**src/rtl/shift_seq_ctrl_pkg.sv**
```systemverilog
`default_nettype none
// ============================================================================
// Module   : shift_seq_ctrl_pkg
// Purpose  : Shared codes for the shift-register sequencer: SRwPR mode select
//            values, direction codes, FSM state encoding, mode helper.
// Revision : 1.0 - initial release
// ============================================================================
package shift_seq_ctrl_pkg;

    // SRwPR.S mode select codes
    localparam logic [1:0] c_SR_HOLD = 2'b00;
    localparam logic [1:0] c_SR_SHR  = 2'b01;
    localparam logic [1:0] c_SR_SHL  = 2'b10;
    localparam logic [1:0] c_SR_LOAD = 2'b11;

    // Command direction codes
    localparam logic c_DIR_RIGHT = 1'b0;
    localparam logic c_DIR_LEFT  = 1'b1;

    // Sequencer states
    typedef enum logic [1:0] {
        ST_IDLE  = 2'd0,
        ST_LOAD  = 2'd1,
        ST_SHIFT = 2'd2,
        ST_RESP  = 2'd3
    } state_t;

    // Map a command direction onto the SRwPR shift mode
    function automatic logic [1:0] shift_mode(input logic dir);
        return (dir == c_DIR_LEFT) ? c_SR_SHL : c_SR_SHR;
    endfunction

endpackage
`default_nettype wire

```
**src/rtl/shift_seq_ctrl_cnt.sv**
```systemverilog
`default_nettype none
// ============================================================================
// Module   : shift_seq_ctrl_cnt
// Purpose  : Loadable saturating down-counter holding the remaining number of
//            shift cycles. Decrement stops at zero.
// Revision : 1.0 - initial release
// ============================================================================
module shift_seq_ctrl_cnt #(
    parameter int CNT_W = 4
) (
    input  logic             clk,
    input  logic             rst,
    input  logic             i_load,
    input  logic [CNT_W-1:0] i_load_val,
    input  logic             i_dec,
    output logic [CNT_W-1:0] o_count,
    output logic             o_zero
);

    logic [CNT_W-1:0] r_count;

    // Load has priority over decrement; decrement saturates at zero
    always_ff @(posedge clk) begin
        if (rst) begin
            r_count <= '0;
        end else if (i_load) begin
            r_count <= i_load_val;
        end else if (i_dec && (r_count != '0)) begin
            r_count <= r_count - CNT_W'(1);
        end
    end

    assign o_count = r_count;
    assign o_zero  = (r_count == '0);

endmodule
`default_nettype wire

```
**src/rtl/shift_seq_ctrl.sv**
```systemverilog
`default_nettype none
// ============================================================================
// Module   : shift_seq_ctrl
// Purpose  : Sequencer for an 8-bit shift register with parallel load (SRwPR).
//            Accepts a command, issues one load then N shift cycles, streams
//            the outgoing bit on ser_out and returns the final contents.
// Options  : SHIFT_SEQ_ROTATE_EN - adds cmd_rot; when set the shifted-out bit
//            is fed back as the fill bit instead of ser_in.
// Revision : 1.0 - initial release
// ============================================================================
module shift_seq_ctrl
    import shift_seq_ctrl_pkg::*;
#(
    parameter int WIDTH = 8,
    parameter int CNT_W = 4
) (
    input  logic             clk,
    input  logic             rst,
    input  logic             cmd_valid,
    output logic             cmd_ready,
    input  logic [WIDTH-1:0] cmd_data,
    input  logic             cmd_dir,
    input  logic [CNT_W-1:0] cmd_cnt,
`ifdef SHIFT_SEQ_ROTATE_EN
    input  logic             cmd_rot,
`endif
    input  logic             ser_in,
    output logic             ser_out,
    output logic [1:0]       sr_S,
    output logic [WIDTH-1:0] sr_In,
    output logic             sr_sl,
    output logic             sr_sr,
    input  logic [WIDTH-1:0] sr_Y,
    output logic             rsp_valid,
    input  logic             rsp_ready,
    output logic [WIDTH-1:0] rsp_data
);

    state_t           r_state;
    state_t           w_next;
    logic [WIDTH-1:0] r_data;
    logic             r_dir;
    logic             w_accept;
    logic [CNT_W-1:0] w_cnt_eff;
    logic [CNT_W-1:0] w_count;
    logic             w_zero;
    logic             w_last;

    assign w_accept  = cmd_valid && cmd_ready;
    // More shifts than register bits would only refill it; clamp to WIDTH
    assign w_cnt_eff = (cmd_cnt > CNT_W'(WIDTH)) ? CNT_W'(WIDTH) : cmd_cnt;
    assign w_last    = (w_count == CNT_W'(1)) || w_zero;

    shift_seq_ctrl_cnt #(
        .CNT_W (CNT_W)
    ) u_cnt (
        .clk        (clk),
        .rst        (rst),
        .i_load     (w_accept),
        .i_load_val (w_cnt_eff),
        .i_dec      (r_state == ST_SHIFT),
        .o_count    (w_count),
        .o_zero     (w_zero)
    );

    // State register; reset aborts any command in flight
    always_ff @(posedge clk) begin
        if (rst) begin
            r_state <= ST_IDLE;
        end else begin
            r_state <= w_next;
        end
    end

    // Command fields captured at the accept handshake
    always_ff @(posedge clk) begin
        if (rst) begin
            r_data <= '0;
            r_dir  <= c_DIR_RIGHT;
        end else if (w_accept) begin
            r_data <= cmd_data;
            r_dir  <= cmd_dir;
        end
    end

`ifdef SHIFT_SEQ_ROTATE_EN
    logic r_rot;

    // Rotate flag travels with the command
    always_ff @(posedge clk) begin
        if (rst) begin
            r_rot <= 1'b0;
        end else if (w_accept) begin
            r_rot <= cmd_rot;
        end
    end

    assign sr_sl = r_rot ? sr_Y[WIDTH-1] : ser_in;
    assign sr_sr = r_rot ? sr_Y[0]       : ser_in;
`else
    assign sr_sl = ser_in;
    assign sr_sr = ser_in;
`endif

    // The register holds its value in RESP, so its output is the result
    assign rsp_data = sr_Y;

    // Next state and outputs; everything is forced quiet while rst is high
    always_comb begin
        w_next    = r_state;
        cmd_ready = 1'b0;
        sr_S      = c_SR_HOLD;
        sr_In     = '0;
        rsp_valid = 1'b0;
        ser_out   = 1'b0;
        if (!rst) begin
            case (r_state)
                ST_IDLE: begin
                    cmd_ready = 1'b1;
                    if (w_accept) begin
                        w_next = ST_LOAD;
                    end
                end
                ST_LOAD: begin
                    sr_S   = c_SR_LOAD;
                    sr_In  = r_data;
                    w_next = w_zero ? ST_RESP : ST_SHIFT;
                end
                ST_SHIFT: begin
                    sr_S    = shift_mode(r_dir);
                    ser_out = (r_dir == c_DIR_LEFT) ? sr_Y[WIDTH-1] : sr_Y[0];
                    if (w_last) begin
                        w_next = ST_RESP;
                    end
                end
                ST_RESP: begin
                    rsp_valid = 1'b1;
                    if (rsp_ready) begin
                        w_next = ST_IDLE;
                    end
                end
                default: w_next = ST_IDLE;
            endcase
        end
    end

endmodule
`default_nettype wire
```
**config.mk**
```make
export PLATFORM = ihp-sg13g2
export DESIGN_NAME = shift_seq_ctrl
export DESIGN_NICKNAME = d
export VERILOG_FILES = /design/src/rtl/shift_seq_ctrl_pkg.sv /design/src/rtl/shift_seq_ctrl_cnt.sv /design/src/rtl/shift_seq_ctrl.sv
export SDC_FILE = /design/constraint.sdc
export NUM_CORES = 1
export LEC_CHECK = 0
export ABC_AREA = 1
export BUFFER_PORTS_ARGS = -buffer_cell sg13g2_buf_4
export CORE_MARGIN = 22
export CORE_UTILIZATION = 45
export DETAILED_ROUTE_END_ITERATION = 10
export PLACE_DENSITY = 0.88
export RECOVER_POWER = 100
export SKIP_LAST_GASP = 1
export SYNTH_ARGS = -nofsm -noshare
export SYNTH_HDL_FRONTEND = slang
export SYNTH_SLANG_ARGS = --single-unit
```
**constraint.sdc**
```tcl
create_clock -name clk -period 1.2 [get_ports clk]
set_input_delay 0.06 -clock clk [delete_from_list [all_inputs] [get_ports clk]]
set_output_delay 0.06 -clock clk [all_outputs]
set_load 0.01 [all_outputs]
```
* After elaboration in Yosys (flattened, before gate mapping)
Index checks and enable logic that the tools add are counted.
Operators by class: order comparisons 1, equality and inequality tests 7, mux-type cells 20, reductions and logical operators 8, add/sub/neg operators 1
Operators by type and width (count):
- $mux W8 | 2
- $mux W4 | 3
- $mux W2 | 5
- $mux W1 | 8
- $pmux W2 S4 | 1
- $eq A2 B2 Y1 const B | 2
- $eq A4 B1 Y1 const B | 1
- $gt A4 B4 Y1 const B | 1
- $logic_not A4 Y1 | 1
- $ne A2 B2 Y1 const B | 2
- $pmux W2 S2 | 1
- $reduce_bool A4 Y1 | 1
- $sub A4 B1 Y4 const B | 1
- $reduce_and A3 Y1 | 1
- $eq A2 B1 Y1 const B | 1
- $logic_and A1 B1 Y1 | 2
- $logic_not A2 Y1 | 1
- $ne A2 B1 Y1 const B | 1
- $reduce_bool A2 Y1 | 1
- $logic_or A1 B1 Y1 | 1
Word-level totals: output and inout bits 23, input port bits 26, register bits after elaboration 15, logic and storage cells 41

* Longest topological paths before layout
Gate-level depths: netlist of the first run.
word-level depth 6, mapped depth 8, mapped depth without buffers 8

* Hierarchy
Synthesis of the first run repeated with hierarchy kept, for this count alone.
Unflattened totals: cells, all modules 135, area total of the unflattened synthesis 1734.6 um^2
Modules (own cells, without submodules):
- shift_seq_ctrl | cells an instance 100, seq. area each 538.9 um^2, instances 1, area each 1275.5 um^2
- shift_seq_ctrl_cnt | cells an instance 35, seq. area each 196.0 um^2, instances 1, area each 459.0 um^2

* Worst setup path after synthesis of the first run
Ideal clock, no wire load.
kind register -> register, start point register r_state[0], end point register u_cnt.r_count[3] (netlist: u_cnt.o_count[3]), buffers on the path 1, cell stages (with the launch flop) 9, data arrival time 0.728 ns, period minus slack after synthesis 0.847 ns, path slack 0.353 ns, setup time 0.118 ns, data required time 1.082 ns, cell sequence dfrbpq_1 nor2_2 nand3_1 buf_8 nand2_2 nor2_2 nand2_2 nand2_2 nor2_2
Between the ends: longest elaborated chain between the ends 5, elaborated cells between the ends (all ways) 8, classes of those cells 1 x eq/ne; 3 x mux; 4 x reduce/logical
RTL lines:
- from (decl) | RTL line shift_seq_ctrl.sv:39 | state_t r_state;
- from (signal assigned) | RTL line shift_seq_ctrl.sv:71 | r_state <= w_next;
- $logic_not A2 Y1 | RTL line shift_seq_ctrl.sv:117 | case (r_state)
- $mux W1 | RTL line shift_seq_ctrl.sv:117
- $mux W1 | RTL line shift_seq_ctrl.sv:116 | if (!rst) begin
- $logic_and A1 B1 Y1 | RTL line shift_seq_ctrl.sv:49 | assign w_accept = cmd_valid && cmd_ready;
- $mux W4 / $reduce_bool A2 Y1 (equally long branches)
- to (signal assigned) | RTL line shift_seq_ctrl_cnt.sv:27 | r_count <= i_load_val;
- to (signal assigned) | RTL line shift_seq_ctrl_cnt.sv:29 | r_count <= r_count - CNT_W'(1);
- to (decl) | RTL line shift_seq_ctrl_cnt.sv:20 | logic [CNT_W-1:0] r_count;
Several ways; a longest one is shown, not always the timed one. A chain may end at the register's enable or synchronous reset.

* Final worst setup path of the first run
start point register r_state[0], end point register u_cnt.r_count[1] (netlist: u_cnt.o_count[1])
Same word-level chain as after synthesis.

==> results.yml, run 1 <==
worst_hold_path:
  whs_path_depth: 3
  min_from: "cmd_data[2]"
  hp-class: "in -> reg"
floorplanning:
  rows: 16
  num_tap_cells: 0
  core_um2: 3770
  die_area_um2: 11400
  die_h_um: 107
  io_pins: 49
  initial_core_util: 0.468
  fp.dieW_um: 107
timing:
  setup_viol: 0
  maxSlewHeadroom: 0.918
  period_needed_ps: 1080
  drv_fanout: 0
  hold_viol: 0
  fmax_mhz: 922
  setup_tns_ps: 0
  drv_slew: 0
  setup_ws_ps: 115
  tightest_slew_ps: 205
  grt_setup_unrepaired: "no"
  fin_skew_ps: 1.57
  timing.final.crit_share: 0.904
cells_and_area:
  nets: 206
  fin_util: 0.608
  fin_area_um2: 2290
  layout-drive-gt1-share: 0.274
  antenna_cells: 0
  seq_area_um2: 735
  multi_input_area_um2: 800
  final_cell_mix: "nand2_1 (31), buf_4 (23), dfrbpq_1 (15), tiehi (15)"
  finalNonFillerCells: 179
  areaGrowthSynthToFinish_pct: 29.9
  fillers: 227
  final_common_cell: "nand2_1"
detailed_routing:
  drc: 0
  drt_first_pass_iters: 4
  ant_nets: 0
  top_layer_used: "Metal4"
  post_drt_via_cell_ratio: 4.85
  wl_metal2_mm: 2.03
  dr.first_iter.drc_count: 39
  wl_per_cell_um: 21.1
  dr_total_vias: 869
  route.metal4.wl_um: 122
  routed_wl_mm: 3.78
  wl_metal3_mm: 1.62
power_and_ir_drop:
  power_frac_clock: 0.124
  p_comb_frac: 0.315
  p_int_mw: 1.11
  p_per_area_nw_per_um2: 672
  power.switching_uw: 434
  p_seq_frac: 0.561
  vdd_drop_max_mv: 7.29
  power_switching_share: 0.281
  leakagePower_nw: 102
clock_tree:
  htree_num_levels: 2
  insertion_delay_ps: 180
  path_clk_slew_ps: 50
  clock_path_buffers: 2
  cts_tree: "built"
  holdBufCountCts: 0
  cts_sinks: 15
  postCtsSetupBuffers: 0
  postCtsResizedCells: 0
  root_buffer: "buf_2"
  cts_made_buffers: 5
placement:
  placedCellCount: 173
  place_hpwl_mm: 3.31
  placed_area_um2: 2260
  port_buffers: 33
  place_congestion: 0.563
  place_ws_ps: 234
synth:
  synth_seq_cells: 15
  yosysSeqAreaShare: 0.416
  ys_warn_count: 1
  ys_types: 22
  netlist_area_um2: 1770
  avgSynthCellArea_um2: 13.3
  syn_inst: 133
setup_path:
  cp.required_ps: 1270
  setup.worst_path.start: "r_state[0]"
  reg2reg_slack_ps: 120
  critPathCaptureType: "flop"
  arrival_ps: 1150
  r2r_cells: 7
  crit_type: "reg -> reg"
  cp-endpoint: "u_cnt.o_count[1]"
  worstReg2RegStart: "r_state[0]"
  worstSetupStartpointType: "flop"
  r2r_end: "u_cnt.o_count[1]"
  critPathMaxFanout: 7
grt:
  antenna_found_initial: 0
  grt_use_total: 0.0516
  overflow: 0
  grt_max_degree: 9
  grt_pass1_wl_mm: 5.99
  grt_pass1_vias: 928
run_status:
  outcome: "complete, no violations"
job:
  maxCapViolCount: 0
registers in the layout (all words and copies together) (netlist names):
register and count:
r_data 8, u_cnt.o_count 4, r_state 2, r_dir 1
cells by family after synthesis:
family | Yosys count | synth area share
buffers and inverters | 26 | 0.124
AOI/OAI and AO/OA | 19 | 0.102
DFF | 15 | 0.416
and+or+nand+nor | 71 | 0.345
other | 1 | 0.00411
xor gates and xnor gates | 1 | 0.00822
layout make-up:
cell class              count  area share
multi-input cells          91       0.349
clock inverters             1     0.00237
tie cells                  15      0.0475
inverters                  13      0.0396
repair buffers             39       0.222
clock buffers               5      0.0198
flip-flops and latches     15       0.320
critical path, cell delays in order (launching register included):
cell and delay [ps]:
dfrbpq_1 260, nor2_2 70, nand3_1 40, buf_1 190
nand2_1 100, nor2_2 170, nor2_1 90, nor2_2 60
per-layer routing:
layer   track usage  vias to the layer above
Metal5            0                        -
Metal4      0.00446                        0
Metal3       0.0767                       17
Metal2        0.134                      357
Metal1            -                      495
power groups by stage:
stage | combinational [mW] | sequential, mW | clock [mW]
3_3_place_gp | 0.481 | 0.871 | 0
5_1_grt | 0.548 | 0.871 | 0.221
3_5_place_dp | 0.499 | 0.875 | 0
4_1_cts | 0.502 | 0.865 | 0.199
6_report | 0.486 | 0.865 | 0.191
2_1_floorplan | 0.365 | 0.862 | 0
stage by stage:
stage	total power, mW	hold slack [ps]
after floorplan	1.23	119
after global placement	1.35	120
after detailed placement	1.37	120
after CTS	1.57	30.6
after global routing	1.64	20.7
final	1.54	41.2
worst min-delay path by stage:
stage | endpoint | slack (ps)
floorplan | r_state[1] | 120
global placement | rsp_data[2] | 120
detailed placement | rsp_data[2] | 120
CTS | r_data[2] | 30
global route | r_data[0] | 20
finish | r_data[2] | 40
synthesized netlist by cell type:
cell / count / area [um2]
a21oi_1: 6 / 54.4
a21oi_2: 1 / 14.5
a22oi_1: 1 / 10.8
buf_1: 10 / 72.6
buf_2: 1 / 9.07
buf_8: 2 / 47.2
dfrbpq_1: 15 / 735
inv_1: 10 / 54.4
inv_2: 1 / 7.26
inv_4: 1 / 10.9
inv_8: 1 / 18.1
nand2_1: 30 / 218
nand2_2: 7 / 76.2
nand2b_2: 2 / 29.0
nand3_1: 6 / 54.4
nor2_1: 11 / 79.8
nor2_2: 9 / 98.0
nor2b_1: 2 / 18.1
nor3_1: 4 / 36.3
o21ai_1: 11 / 99.8
tiehi: 1 / 7.26
xnor2_1: 1 / 14.5
Power figures use the tool's default switching activity.
==> run 2: changes to the inputs <==
==> constraint.sdc (replaced) <==
create_clock -name clk -period 1.2 [get_ports clk]
set_input_delay 0.06 -clock clk [delete_from_list [all_inputs] [get_ports clk]]
set_output_delay 0.06 -clock clk [all_outputs]
set_load 0.1 [all_outputs]
==> run 2 against run 1 <==
Effect of this change:
- global-route usage shrank 0.13 points
- worst setup slack better by 11 ps
- combinational power is 30% higher
- critical endpoint is now sr_In[5]
- sequential share of layout area rose by 0.41 points
- fmax grew 1.0%
- die area unchanged
- register-to-register slack improved by 20 ps
- power increased by 9.9%
- final area decreased by 1.3%
- non-clock buffer count unchanged
- largest cell class unchanged
- core utilization is 0.77 points lower
==> results.yml, run 2 (synthesized netlist as in run 1, its figures left out) <==
setup_path:
  crit_type: "reg -> out"
  worstReg2RegStart: "r_state[0]"
  worstSetupStartpointType: "flop"
  r2r_cells: 8
  critPathMaxFanout: 8
  arrival_ps: 1010
  cp.required_ps: 1140
  setup.worst_path.start: "r_state[1]"
  cp_common_cell: "buf_2"
  path_cells: "inv_2 > nand2_1 > buf_2 > nor2_1 > buf_2"
  critPathCaptureType: "output pin"
  cp_slowest_stage_delay_ps: 220
  crit_slowest_cell: "dfrbpq_1"
placement:
  place_hpwl_mm: 3.12
  place_congestion: 0.576
  port_buffers: 33
floorplanning:
  initial_core_util: 0.468
  num_tap_cells: 0
  fp.dieW_um: 107
  core_um2: 3770
  die_h_um: 107
  io_pins: 49
  rows: 16
  die_area_um2: 11400
detailed_routing:
  wl_metal2_mm: 1.82
  routed_wl_mm: 3.65
  post_drt_via_cell_ratio: 4.93
  ant_nets: 0
  drt_first_pass_iters: 4
  dr_total_vias: 883
  dr.first_iter.drc_count: 69
  wl_metal3_mm: 1.71
  drc: 0
  wl_per_cell_um: 20.4
  route.metal4.wl_um: 121
run_status:
  outcome: "complete, no violations"
grt:
  grt_use_total: 0.0503
  grt_max_degree: 9
  grt_pass1_vias: 918
  overflow: 0
  grt_pass1_wl_mm: 5.72
  antenna_found_initial: 0
timing:
  grt_setup_unrepaired: "no"
  fmax_mhz: 931
  tightest_slew_ps: 432
  period_needed_ps: 1070
  setup_tns_ps: 0
  drv_fanout: 0
  maxSlewHeadroom: 0.828
  drv_slew: 0
  setup_viol: 0
  timing.final.crit_share: 0.895
  hold_viol: 0
  whs_ps: 36.4
  fin_skew_ps: 3.17
cells_and_area:
  final_common_cell: "nand2_1"
  final_cell_mix: "nand2_1 (31), buf_4 (24), dfrbpq_1 (15), tiehi (15)"
  multi_input_area_um2: 807
  areaGrowthSynthToFinish_pct: 28.3
  nets: 206
  layout-drive-gt1-share: 0.324
  seq_area_um2: 735
  regMostFlops: "r_data"
  antenna_cells: 0
  largest_register_ffs: 8
  fillers: 216
  fin_util: 0.600
clock_tree:
  cts_tree: "built"
  root_buffer: "buf_2"
  insertion_delay_ps: 180
  cts_made_buffers: 5
  holdBufCountCts: 0
  htree_num_levels: 2
  path_clk_slew_ps: 50
  cts_sinks: 15
  clock_path_buffers: 2
power_and_ir_drop:
  power.switching_uw: 586
  leakagePower_nw: 106
  p_int_mw: 1.11
  power_switching_share: 0.346
  p_per_area_nw_per_um2: 748
  vdd_drop_max_mv: 4.47
  p_comb_frac: 0.374
  p_seq_frac: 0.511
  power_mw: 1.69
  power_frac_clock: 0.115
job:
  maxCapViolCount: 0
worst_hold_path:
  whs_path_depth: 3
  hp-class: "in -> reg"
  min_from: "cmd_data[3]"
run 2: cell types whose count changed in the layout (fill, tap and decap cells not counted), sizes merged:
cell and delta:
dlygate4sd2 -4, buf +8, dlygate4sd1 -4
run 2: layout make-up:
cell class / count / share of cell area
sequential: 15 / 0.325
tie: 15 / 0.0481
clock buffer: 5 / 0.0200
inverter: 13 / 0.0401
clock inverter: 1 / 0.00240
multi-input combinational: 91 / 0.357
timing repair buffer: 39 / 0.208
run 2: worst paths after layout:
check,end,slack [ps]
setup reg to reg,u_cnt.o_count[3],140
hold reg to reg,r_data[0],310
setup / recovery,sr_In[5],130
hold / removal,r_data[3],40
run 2: critical path, delay by kind of cell (launching register included):
family,cells,cell delay (ps)
and+or+nand+nor,2,180
DFF,1,220
buffers and inverters,3,430
run 2: through the flow:
stage	worst slack (ps)	cell area (um2)	cells
floorplan	20.1	1880	147
global placement	250	2280	173
detailed placement	185	2280	173
CTS	75.9	2330	179
global route	33.3	2260	179
finish	126	2260	179
run 2: metal layers:
metal | up-vias | part of all wire | track usage
Metal4 | 0 | 0.033 | 0.000446
Metal2 | 368 | 0.50 | 0.135
Metal5 | - | 0 | 0
Metal3 | 20 | 0.47 | 0.0741
Metal1 | 495 | - | -
run 2: repair_timing:
| action | in CTS | in global routing |
|---|---|---|
| setup endpoints to repair | 0 | 1 |
| setup buffers | 0 | 0 |
| gates resized for setup | 0 | 1 |
run 2: power by group through the flow:
stage / clock network [mW] / logic (mW) / registers (mW)
finish: 0.196 / 0.633 / 0.865
global route: 0.229 / 0.691 / 0.872
CTS: 0.200 / 0.651 / 0.870
detailed placement: 0 / 0.649 / 0.879
global placement: 0 / 0.624 / 0.873
floorplan: 0 / 0.550 / 0.864
==> run 3: changes to the inputs <==
--- a/config.mk
+++ b/config.mk
@@ -10,9 +10,9 @@
 export CORE_MARGIN = 22
 export CORE_UTILIZATION = 45
 export DETAILED_ROUTE_END_ITERATION = 10
+export HOLD_SLACK_MARGIN = 0.15
 export PLACE_DENSITY = 0.88
 export RECOVER_POWER = 100
-export SKIP_LAST_GASP = 1
 export SYNTH_ARGS = -nofsm -noshare
 export SYNTH_HDL_FRONTEND = slang
 export SYNTH_SLANG_ARGS = --single-unit
==> run 3 against run 2 <==
Effect of this change:
- flip-flop and latch count unchanged
- sequential power about the same
- register-to-register slack worse by 20 ps
- final area up 15%
- first-iteration DRC count up 39%
- hold slack better by 110 ps
- clock skew up 4.9 ps
- sequential share of layout area down 4.3 points
- wire length up 29%
- via count up 17%
- clock power up 3%
- critical endpoint is now sr_In[1]
- largest cell class is now non-clock buffers
==> results.yml, run 3 (synthesized netlist as in run 1, its figures left out) <==
power_and_ir_drop:
  power_frac_clock: 0.111
  p_per_area_nw_per_um2: 695
  p_seq_frac: 0.477
  power.switching_uw: 663
  power_switching_share: 0.365
  p_int_mw: 1.15
  p_comb_frac: 0.411
  vdd_drop_max_mv: 5.08
  leakagePower_nw: 96.1
timing:
  period_needed_ps: 1100
  setup_viol: 0
  drv_slew: 0
  fmax_mhz: 911
  drv_fanout: 0
  fin_skew_ps: 8.06
  maxSlewHeadroom: 0.672
  grt_setup_unrepaired: "no"
  hold_viol: 0
  tightest_slew_ps: 823
  setup_tns_ps: 0
  timing.final.crit_share: 0.915
cells_and_area:
  fin_util: 0.693
  final_cell_mix: "nand2_1 (32), buf_4 (26), dlygate4sd3_1 (21)"
  antenna_cells: 0
  regMostFlops: "r_data"
  nets: 227
  final_common_cell: "nand2_1"
  layout-drive-gt1-share: 0.285
  largest_register_ffs: 8
  fillers: 172
  areaGrowthSynthToFinish_pct: 48.1
grt:
  grt_pass1_vias: 1020
  antenna_found_initial: 0
  overflow: 0
  grt_max_degree: 9
  grt_pass1_wl_mm: 7.04
  grt_use_total: 0.0616
detailed_routing:
  dr_total_vias: 1031
  dr.first_iter.drc_count: 96
  ant_nets: 0
  wl_per_cell_um: 23.6
  routed_wl_mm: 4.72
  drc: 0
  post_drt_via_cell_ratio: 5.16
  drt_first_pass_iters: 4
setup_path:
  critPathMaxFanout: 8
  cp_num_buf_inv: 3
  cp_slowest_stage_delay_ps: 230
  worstSetupStartpointType: "flop"
  crit_slowest_cell: "buf_2"
  crit_type: "reg -> out"
  critPathCaptureType: "output pin"
  cp.required_ps: 1140
  crit_family: "buffers and inverters"
  arrival_ps: 1040
  path_cells: "inv_2 > nand2_1 > buf_2 > nor2_1 > buf_2"
  cp_common_cell: "buf_2"
clock_tree:
  insertion_delay_ps: 190
  cts_made_buffers: 5
  htree_num_levels: 2
  root_buffer: "buf_2"
  path_clk_slew_ps: 50
  cts_sinks: 15
  clock_path_buffers: 2
  cts_tree: "built"
  postCtsSetupBuffers: 0
floorplanning:
  num_tap_cells: 0
  die_area_um2: 11400
  initial_core_util: 0.468
  io_pins: 49
  die_h_um: 107
  fp.dieW_um: 107
  rows: 16
  core_um2: 3770
run_status:
  outcome: "complete, no violations"
placement:
  place_hpwl_mm: 3.12
  port_buffers: 33
  place_congestion: 0.576
worst_hold_path:
  hp-class: "in -> reg"
job:
  maxCapViolCount: 0
run 3: repair_timing:
item,in CTS,in global routing
endpoints found under the hold margin,20,0
hold buffers,21,0
setup endpoints to repair,0,2
resized for setup,0,1
run 3: worst paths after layout:
path	start	end	slack [ps]	depth (start not counted)
min reg2reg	r_data[0]	r_data[0]	320	2
min	rst	r_state[0]	150	4
max	r_state[1]	sr_In[1]	100	5
max reg2reg	r_state[0]	r_data[7]	120	7
run 3: metal layers:
layer	up-vias	track usage	part of all wire	wire, um
Metal5	-	0	0	0
Metal4	0	0.00178	0.043	201
Metal3	34	0.0833	0.42	2000
Metal2	460	0.174	0.53	2510
Metal1	537	-	-	-
run 3: final cells by class:
| type | instances | area (um2) | area share |
|---|---|---|---|
| timing repair buffer | 60 | 826 | 0.316 |
| sequential | 15 | 735 | 0.281 |
| inverter | 13 | 90.7 | 0.0347 |
| clock buffer | 5 | 45.4 | 0.0173 |
| multi-input combinational | 91 | 804 | 0.307 |
| tie | 15 | 109 | 0.0416 |
| clock inverter | 1 | 5.44 | 0.00208 |
run 3: tightest hold or removal path: cells and delay by family:
| family | cells | cell delay (ps) |
|---|---|---|
| compound gates | 1 | 40 |
| buf+inv | 1 | 100 |
| simple gates | 2 | 100 |
run 3: power by group through the flow:
stage | Sequential, mW | Combinational [mW] | Clock, mW
2_1_floorplan | 0.864 | 0.550 | 0
3_3_place_gp | 0.873 | 0.624 | 0
3_5_place_dp | 0.879 | 0.649 | 0
4_1_cts | 0.870 | 0.750 | 0.200
5_1_grt | 0.874 | 0.805 | 0.227
6_report | 0.867 | 0.747 | 0.202
run 3: per-stage QoR:
step | total power, mW | instance area [um2] | worst slack [ps] | instances | hold WS (ps)
3_5_place_dp | 1.53 | 2280 | 185 | 173 | 120
2_1_floorplan | 1.41 | 1880 | 20.1 | 147 | 119
4_1_cts | 1.82 | 2670 | 75.9 | 200 | 159
5_1_grt | 1.91 | 2610 | 18.4 | 200 | 152
3_3_place_gp | 1.50 | 2280 | 250 | 173 | 120
6_report | 1.82 | 2610 | 102 | 200 | 151
